==> src/rtl/poc_fifo_ctrl.sv <==
// ---------------------------------------------------------------------------
// poc_fifo_ctrl -- printer output controller with a DEPTH-entry character FIFO
//
// The CPU writes characters through a four-register file. The block drains
// the FIFO to a printer over a strobe/ready handshake. Two modes are
// available: polling, and level-threshold interrupt. Status bits for
// overflow and timeout are sticky.
//
// Registers (cpu_addr):
//   0 DATA   : write pushes a character; reads 0
//   1 CTRL   : bit0 mode (1 = interrupt), bit1 flush (write-1),
//              bit2 clear ovf/tmo (write-1); reads {0.., mode}
//   2 STATUS : bit0 empty, bit1 full, bit2 ovf, bit3 tmo, bit7 ready (!full)
//   3 LEVEL  : FIFO fill count, zero-extended
//
// Ports:
//   clk        system clock, rising edge
//   rst_n      asynchronous active-low reset
//   cpu_we     register write strobe (one cycle per access)
//   cpu_re     register read strobe
//   cpu_addr   register select
//   cpu_wdata  write data
//   cpu_rdata  registered read data, valid the cycle after cpu_re
//   irq_n      active-low interrupt request, registered
//   prn_ready  printer idle/ready
//   prn_data   character to printer, stable from load until next load
//   prn_strobe data-valid strobe, high for STROBE_CYC cycles
//
// Optional feature macro: POC_TIMEOUT_EN
//   When defined, a watchdog aborts a handshake that stalls for TIMEOUT_CYC
//   cycles in either wait state. It sets the sticky tmo flag, and new
//   transfers are blocked until the CPU clears tmo.
// ---------------------------------------------------------------------------
module poc_fifo_ctrl #(
   parameter int DATA_W      = 8,
   parameter int DEPTH       = 8,
   parameter int IRQ_LEVEL   = 2,
   parameter int STROBE_CYC  = 2,
   parameter int TIMEOUT_CYC = 1024
) (
   input  logic              clk,
   input  logic              rst_n,
   input  logic              cpu_we,
   input  logic              cpu_re,
   input  logic [1:0]        cpu_addr,
   input  logic [DATA_W-1:0] cpu_wdata,
   output logic [DATA_W-1:0] cpu_rdata,
   output logic              irq_n,
   input  logic              prn_ready,
   output logic [DATA_W-1:0] prn_data,
   output logic              prn_strobe
);

   localparam int PTR_W = $clog2(DEPTH);
   localparam int CNT_W = PTR_W + 1;
   localparam int STB_W = $clog2(STROBE_CYC + 1);

   localparam logic [CNT_W-1:0] FULL_CNT = CNT_W'(DEPTH);
   localparam logic [CNT_W-1:0] IRQ_CNT  = CNT_W'(IRQ_LEVEL);
   localparam logic [STB_W-1:0] STB_LAST = STB_W'(STROBE_CYC);

   typedef enum logic [1:0] {
      ST_IDLE      = 2'd0,
      ST_STROBE    = 2'd1,
      ST_WAIT_BUSY = 2'd2,
      ST_WAIT_RDY  = 2'd3
   } state_t;

   state_t state_q, state_d, fsm_next;

   logic [DATA_W-1:0] mem [DEPTH];
   logic [PTR_W-1:0]  wr_ptr_q, rd_ptr_q;
   logic [CNT_W-1:0]  count_q;
   logic [STB_W-1:0]  strb_cnt_q, strb_cnt_d;
   logic              mode_q, ovf_q, tmo;
   logic              empty, full;
   logic              wr_data, wr_ctrl, flush, clr_err;
   logic              push, pop, ovf_set;
   logic [7:0]        status8;
   logic [DATA_W-1:0] rd_word;

   assign empty = (count_q == '0);
   assign full  = (count_q == FULL_CNT);

   assign wr_data = cpu_we && (cpu_addr == 2'd0);
   assign wr_ctrl = cpu_we && (cpu_addr == 2'd1);
   assign flush   = wr_ctrl && cpu_wdata[1];
   assign clr_err = wr_ctrl && cpu_wdata[2];

   // A pop in the same cycle frees a slot, so a write to a full FIFO is
   // still accepted then. A flush discards a write in the same cycle.
   assign push    = wr_data && (!full || pop) && !flush;
   assign ovf_set = wr_data && full && !pop;

`ifdef POC_TIMEOUT_EN
   localparam int TMO_W = $clog2(TIMEOUT_CYC + 1);
   localparam logic [TMO_W-1:0] TMO_LAST = TMO_W'(TIMEOUT_CYC - 1);

   logic [TMO_W-1:0] tmo_cnt_q;
   logic             tmo_q;
   logic             tmo_expire;

   assign tmo = tmo_q;

   // The watchdog counts cycles spent in a wait state without a transition.
   // It restarts whenever the FSM changes state.
   always_ff @(posedge clk or negedge rst_n) begin
      if (!rst_n) begin
         tmo_cnt_q <= '0;
         tmo_q     <= 1'b0;
      end else begin
         if ((state_d != state_q) ||
             !((state_q == ST_WAIT_BUSY) || (state_q == ST_WAIT_RDY)))
            tmo_cnt_q <= '0;
         else
            tmo_cnt_q <= tmo_cnt_q + 1'b1;

         if (tmo_expire)
            tmo_q <= 1'b1;
         else if (clr_err)
            tmo_q <= 1'b0;
      end
   end
`else
   // Without the watchdog the timeout flag is tied off. The comparison keeps
   // the limit parameter referenced, and it is false for every legal value.
   assign tmo = (TIMEOUT_CYC < 1);
`endif

   // Printer handshake next-state logic. A new character is only started
   // from IDLE, and never while a timeout is pending.
   always_comb begin
      fsm_next   = state_q;
      strb_cnt_d = strb_cnt_q;
      pop        = 1'b0;
      case (state_q)
         ST_IDLE: begin
            if (!empty && prn_ready && !tmo) begin
               pop        = 1'b1;
               fsm_next   = ST_STROBE;
               strb_cnt_d = STB_W'(1);
            end
         end
         ST_STROBE: begin
            if (strb_cnt_q == STB_LAST)
               fsm_next = ST_WAIT_BUSY;
            else
               strb_cnt_d = strb_cnt_q + 1'b1;
         end
         ST_WAIT_BUSY: begin
            if (!prn_ready)
               fsm_next = ST_WAIT_RDY;
         end
         ST_WAIT_RDY: begin
            if (prn_ready)
               fsm_next = ST_IDLE;
         end
         default: fsm_next = ST_IDLE;
      endcase

      state_d = fsm_next;
`ifdef POC_TIMEOUT_EN
      tmo_expire = 1'b0;
      if (((state_q == ST_WAIT_BUSY) || (state_q == ST_WAIT_RDY)) &&
          (fsm_next == state_q) && (tmo_cnt_q == TMO_LAST)) begin
         tmo_expire = 1'b1;
         state_d    = ST_IDLE;
      end
`endif
   end

   // Strobe is registered from the next state. It rises on the same edge as
   // the pop, and reset drops it asynchronously.
   always_ff @(posedge clk or negedge rst_n) begin
      if (!rst_n) begin
         state_q    <= ST_IDLE;
         strb_cnt_q <= '0;
         prn_strobe <= 1'b0;
         prn_data   <= '0;
      end else begin
         state_q    <= state_d;
         strb_cnt_q <= strb_cnt_d;
         prn_strobe <= (state_d == ST_STROBE);
         if (pop)
            prn_data <= mem[rd_ptr_q];
      end
   end

   // Character storage has no reset. Occupancy is tracked by the count.
   always_ff @(posedge clk) begin
      if (push)
         mem[wr_ptr_q] <= cpu_wdata;
   end

   // Pointers wrap naturally because DEPTH is a power of two. A flush wins
   // over any push or pop in the same cycle.
   always_ff @(posedge clk or negedge rst_n) begin
      if (!rst_n) begin
         wr_ptr_q <= '0;
         rd_ptr_q <= '0;
         count_q  <= '0;
      end else if (flush) begin
         wr_ptr_q <= '0;
         rd_ptr_q <= '0;
         count_q  <= '0;
      end else begin
         if (push)
            wr_ptr_q <= wr_ptr_q + 1'b1;
         if (pop)
            rd_ptr_q <= rd_ptr_q + 1'b1;
         case ({push, pop})
            2'b10:   count_q <= count_q + 1'b1;
            2'b01:   count_q <= count_q - 1'b1;
            default: count_q <= count_q;
         endcase
      end
   end

   // Mode bit and sticky overflow flag.
   always_ff @(posedge clk or negedge rst_n) begin
      if (!rst_n) begin
         mode_q <= 1'b0;
         ovf_q  <= 1'b0;
      end else begin
         if (wr_ctrl)
            mode_q <= cpu_wdata[0];
         if (ovf_set)
            ovf_q <= 1'b1;
         else if (clr_err)
            ovf_q <= 1'b0;
      end
   end

   assign status8 = {!full, 3'b000, tmo, ovf_q, full, empty};

   always_comb begin
      rd_word = '0;
      case (cpu_addr)
         2'd1:    rd_word = DATA_W'(mode_q);
         2'd2:    rd_word = DATA_W'(status8);
         2'd3:    rd_word = DATA_W'(count_q);
         default: rd_word = '0;
      endcase
   end

   // Read data holds between reads. A read that collides with a write is
   // ignored, so the write takes effect and the old data stays visible.
   always_ff @(posedge clk or negedge rst_n) begin
      if (!rst_n)
         cpu_rdata <= '0;
      else if (cpu_re && !cpu_we)
         cpu_rdata <= rd_word;
   end

   // The interrupt asks for more data while the printer side is idle at a
   // low fill level. A pending timeout also raises it in interrupt mode.
   always_ff @(posedge clk or negedge rst_n) begin
      if (!rst_n)
         irq_n <= 1'b1;
      else
         irq_n <= !(mode_q && (((state_q == ST_IDLE) && (count_q <= IRQ_CNT)) || tmo));
   end

endmodule
==> config.mk <==
export PLATFORM = asap7
export DESIGN_NAME = poc_fifo_ctrl
export DESIGN_NICKNAME = d
export VERILOG_FILES = /design/src/rtl/poc_fifo_ctrl.sv
export SDC_FILE = /design/constraint.sdc
export NUM_CORES = 1
export LEC_CHECK = 0
export CAP_MARGIN = 10
export CORE_UTILIZATION = 41
export CORNER = WC
export DETAILED_ROUTE_END_ITERATION = 8
export DONT_BUFFER_PORTS = 1
export GPL_TIMING_DRIVEN = 0
export PLACE_DENSITY = 0.58
export SYNTH_ARGS = -nofsm -noshare
export SYNTH_HDL_FRONTEND = slang
export SYNTH_SLANG_ARGS = --single-unit
==> constraint.sdc <==
# times in ps, capacitances in fF
create_clock -name clk -period 530 [get_ports clk]
set_input_delay 106 -clock clk [delete_from_list [all_inputs] [get_ports clk]]
set_output_delay 106 -clock clk [all_outputs]
set_load 5 [all_outputs]
Yosys cells after proc, flatten, opt, wreduce, memory -nomap -nowiden

Memories as Yosys holds them, arrays and structs flattened. A register that Yosys moved wholly into a read port is not among the register bits.
Index checks and enable logic that the tools add are counted.

Register bits after elaboration: 26
RAM bits: 64
Input port bits: 15
Output and inout port bits: 18
Logic and storage cells: 80
Memories: 1

Add/sub/neg operators: 5
Order comparisons: 1
Eq/ne operators: 13
Mux-type cells: 21
Reduce and logical (&&, ||, !) cells: 29

Memories:

| memory | depth | width | rd ports | clocked after Yosys merged registers in | wr ports | RTL line | source |
|---|---|---|---|---|---|---|---|
| mem    | 8     | 8     | 1        | 1                                       | 1        | 71       | `logic [DATA_W-1:0] mem [DEPTH];` |

Operators with widths:

| kind                                                | count |
|---|---|
| case mux 8 bit (3 select lines)                     | 1 |
| equality test 2 bit, second input constant          | 6 |
| logical AND 1 bit                                   | 12 |
| 2-to-1 mux 2 bit                                    | 6 |
| 2-to-1 mux 3 bit                                    | 4 |
| equality test 2 x 1 -> 1 bit, second input constant | 4 |
| case mux 2 bit (4 select lines)                     | 1 |
| case mux 4 bit (2 select lines)                     | 1 |
| nonzero test 2 bit                                  | 4 |
| zero test 1 bit                                     | 7 |
| adder 3 x 1 -> 3 bit, second input constant         | 2 |
| 2-to-1 mux 1 bit                                    | 6 |
| adder 4 x 1 -> 4 bit, second input constant         | 1 |
| equality test 4 bit, second input constant          | 1 |
| <= comparator 4 x 2 -> 1 bit, second input constant | 1 |
| zero test 2 bit                                     | 2 |
| zero test 4 bit                                     | 1 |
| 2-to-1 mux 4 bit                                    | 1 |
| != test 2 bit, second input constant                | 2 |
| case mux 2 bit (2 select lines)                     | 1 |
| subtractor 4 x 1 -> 4 bit, second input constant    | 1 |
| AND reduction 3 bit                                 | 1 |
| nonzero test 3 bit                                  | 1 |
| adder 2 x 1 -> 2 bit, second input constant         | 1 |
| logical OR 1 bit                                    | 1 |

Logic depth before layout (Yosys ltp)

Depth in word-level cells: 11
Depth in mapped cells: 10
Gate-level depth less buffers: 9

Worst setup path before layout

No wires, ideal clock.

Path kind: register to register
Start point: register state_q[1]
End point: register count_q[2]
Library setup time: 34.5 ps
Arrival: 450.9 ps
Data required time: 495.5 ps
Setup slack: 44.6 ps
Stages on the path, launching flop included: 9
Buffers on the path: 0
Period minus slack after synthesis: 485.4 ps
Path through: DFFASRHQNx1 NAND3x1 NOR2x1 NAND2x1 INVx1 FAx1 OR3x1 AND4x1 AO211x2

Longest elaborated chain between the ends: 8
Elaborated cells between the ends (all ways): 10
Those cells by class: 2 x eq/ne; 3 x mux; 5 x reduce/logical

RTL lines:

| item                                                                       | RTL line | source |
|---|---|---|
| start, declared                                                            | 69       | `state_t state_q, state_d, fsm_next;` |
| start signal, assigned                                                     | 181      | `state_q <= state_d;` |
| zero test 2 bit (*)                                                        | 136      | `case (state_q)` |
| 2-to-1 mux 1 bit (*)                                                       | 136      |  |
| logical OR 1 bit                                                           | 92       | `assign push = wr_data && (!full \|\| pop) && !flush;` |
| logical AND 1 bit (2 in series)                                            | 92       |  |
| equality test 2 x 1 -> 1 bit / equality test 2 bit (equally long branches) | 211      | `case ({push, pop})` |
| case mux 4 bit (2 select lines)                                            | 211      |  |
| 2-to-1 mux 4 bit                                                           | 202      | `end else if (flush) begin` |
| end signal, assigned                                                       | 212      | `2'b10: count_q <= count_q + 1'b1;` |
| end signal, assigned                                                       | 213      | `2'b01: count_q <= count_q - 1'b1;` |
| end signal, assigned                                                       | 214      | `default: count_q <= count_q;` |
| end, declared                                                              | 73       | `logic [CNT_W-1:0] count_q;` |

Mark *: on every way between the ends. The rest lies on a longest branch, timed or not.
A chain may end at the register's enable or synchronous reset.

Final worst setup path

Start point: register count_q[2]
End point: register count_q[2]

Longest elaborated chain between the ends: 11
Elaborated cells between the ends (all ways): 17
Those cells by class: 2 x add/sub; 3 x eq/ne; 4 x mux; 8 x reduce/logical

RTL lines:

| item                                                                       | RTL line | source |
|---|---|---|
| zero test 4 bit                                                            | 82       | `assign empty = (count_q == '0);` |
| zero test 1 bit                                                            | 138      | `if (!empty && prn_ready && !tmo) begin` |
| logical AND 1 bit                                                          | 138      |  |
| 2-to-1 mux 1 bit                                                           | 138      |  |
| 2-to-1 mux 1 bit                                                           | 136      |  |
| logical OR 1 bit                                                           | 92       |  |
| logical AND 1 bit (2 in series)                                            | 92       |  |
| equality test 2 x 1 -> 1 bit / equality test 2 bit (equally long branches) | 211      |  |
| case mux 4 bit (2 select lines)                                            | 211      |  |
| 2-to-1 mux 4 bit                                                           | 202      |  |

Parallel ways exist; a longest one is shown, timed or not.

==> run summary <==
Largest cells by area after synthesis: DFFHQNx1 (26%), DFFASRHQNx1 (17%), NAND2x1 (10%), OA21x2 (6.2%), OA211x2 (6.1%)
Simple-gate portion of the synthesized area: 0.2487
Static leakage: 811.0 nW
Main combinational cell family by area after synthesis: simple AND/OR/NAND/NOR gates
Initial Utilization: 0.4185
Critical Setup Path Class: flip-flop to flip-flop
Layout area overhead: 9.793%
Data arrival, critical path: 581 ps
Tcrit/Tclk final: 0.9568
Reg2Reg Depth: 9
Setup TNS: 0 ps
Hold depth: 1
Compound-cell area share of the yosys netlist: 0.2024
Chip Height: 15.17 um
Placed cells: 672
Syn Area/Cell: 0.1308 um2
Vias per cell: 7.052
Post-Syn Area: 71.17 um2
Vias in the first global route: 4241
# diodes: 0
CTS tree: built
DR pass1 iterations: 4
CTS Buffer Depth: 2
TritonCTS Sinks: 95
Fin crit period: 507.1 ps
Synth Flop Type: DFFHQNx1
Xor and xnor area share after synthesis: 0.009015
Routed WL: 1474 um
Boundary Pins: 33
CP Launch Type: flip-flop
Slew HR: 0.3461
Maxcap violations: 0
CTS Buf Count: 9
Port bufs: 0
Yosys top cell by area: DFFHQNx1
Total GRT Usage: 0.07873
Worst Clk Skew: 7.046 ps
DRC: 0
FF+latch count, synth: 95
Max FO, Critical Path: 8
Status: complete, no violations
Adder-cell share of the synthesized area: 0.002868
Clock transition at the registers of the reported paths: 44 ps
Sequential area share after synthesis: 0.4274
Vias: 4880
Root Driver: BUFx4
Setup crit end kind: flip-flop
Routability Congestion: 0.5490
WL/cell: 2.130 um
Fin cells: 692
Total grt overflow: 0
Worst skew pair latency: 97 ps
Top-count cell post-synth: NAND2x1
DP HPWL: 1038 um
Nets: 607
Max Freq: 1972 MHz
Yosys warning total: 1
Antenna viol nets, final: 0
Slew @ Worst Pin: 209.3 ps
Post-synth ARST share: 0.3263
First-pass GRT wire length: 2239 um
Synth cell count leaders: NAND2x1 (81), INVx1 (68), DFFHQNx1 (64)
Fin. max-slew vios: 0
Library cells used by synthesis: 39
Required time of the critical path: 604 ps
Site row count: 48
Pwr/cell area: 10890 mW/mm2
Pin count of the biggest net entering global routing: 32
H-tree depth: 3
Final Setup Violations: 0
Iteration-0 DRC Markers: 112
Die width: 15.17 um
Die area: 230.3 um2
RSZ-0062 raised after global routing: no
Worst Hold Class: input pin to flip-flop
Worst ir drop on vdd: 0.002718 V
Hold Fails Final Rpt: 0
Layout cell share with drive strength beyond 1: 0.2886
Core area: 170.1 um2
Synth top area share: 0.2622
Syn Inst Count: 544
==> worst paths after layout <==
check / to / startpoint / slack, ps
max: count_q[2] / count_q[2] / 23
min reg2reg: ovf_q / ovf_q / 95
min in group asynchronous: count_q[2] / rst_n / 42
max in group asynchronous: irq_n / rst_n / 395
min: mem[4][6] / cpu_wdata[6] / 9
max reg2reg: count_q[2] / count_q[2] / 23
==> cell usage in the layout (no fill, tap or decap), drive strengths merged, types with 3 or more instances in the layout <==
master / Yosys / final
BUF: 45 / 63
TIELO: 1 / 3
DFFHQN: 64 / 64
AND4: 6 / 6
OR3: 24 / 24
NOR2: 30 / 30
TIEHI: 1 / 31
OR4: 4 / 4
OA211: 37 / 37
OA21: 43 / 43
XNOR2: 4 / 4
AND3: 24 / 24
AND5: 4 / 4
AO21: 49 / 49
NAND2: 82 / 82
DFFASRHQN: 31 / 31
INV: 71 / 73
AO32: 3 / 3
OR5: 6 / 6
AND2: 4 / 4
==> state kept, by name, summed over array words and instances, names as in the netlist <==
| register | flops |
|---|---|
| cpu_rdata | 5 |
| count_q | 4 |
| rd_ptr_q | 3 |
| state_q | 2 |
| mem | 64 |
| strb_cnt_q | 2 |
| ovf_q | 1 |
| prn_data | 8 |
| mode_q | 1 |
| irq_n | 1 |
| wr_ptr_q | 3 |
| prn_strobe | 1 |
==> critical path: stages, from the launching register on <==
cell and delay, ps:
DFFASRHQNx1 87, BUFx3 42, AND4x1 80, NOR2x2 39, NAND2x1 31, INVx1 22, FAx1 54, OR3x1 39
AND4x1 48, AO211x2 41
==> kinds of logic (layout without fill, tap and decap cells) <==
family,count (synthesis),after routing
simple gates,188,188
compound gates,138,138
buf+inv,116,136
flops,95,95
xor+xnor,4,4
other cells,2,34
fa+ha+maj,1,1
==> report_power, final <==
| group | switching [mW] | internal [mW] |
|---|---|---|
| clock | 0.0574 | 0.0621 |
| combinational | 0.181 | 0.202 |
| sequential | 0.0530 | 0.295 |
==> metal layers <==
metal  GRT usage  routed length [um]
M5       0.02460                  43
M6             0                   0
M2        0.2022                 665
M3        0.1426                 668
M7             0                   0
M4       0.01691                  96
==> metrics by stage <==
step | area (um2) | setup slack [ps] | utilization | hold WS, ps | total power [mW]
after floorplan | 72.56 | 44.55 | - | 63.16 | 0.6867
after global placement | 75.36 | 2.823 | 0.4432 | 66.61 | 0.7264
after detailed placement | 75.36 | -6.515 | 0.4432 | 66.06 | 0.7309
after CTS | 77.86 | 4.861 | 0.4578 | 5.328 | 0.8487
after global routing | 78.13 | 5.084 | 0.4594 | 0.2230 | 0.8820
final | 78.13 | 22.90 | 0.4594 | 9.175 | 0.8508
==> layout make-up <==
class | count | area, um2
fill | 879 | 91.93
timing repair buffer | 4 | 0.2916
multi-input combinational | 331 | 33.14
clock inverter | 2 | 0.1895
tap | 96 | 2.799
buffer | 45 | 4.534
clock buffer | 14 | 2.100
inverter | 71 | 3.178
tie | 34 | 1.487
sequential | 95 | 30.41
==> timing repair <==
action / 4_1_cts / 5_1_grt
gates cloned: 0 / 0
hold endpoints to repair: 31 / 0
setup buffers: 0 / 3
resized for setup: 1 / 1
setup endpoints to repair: 1 / 1
hold buffers: 1 / 0
No activity file was read; power rests on OpenSTA's default activity.
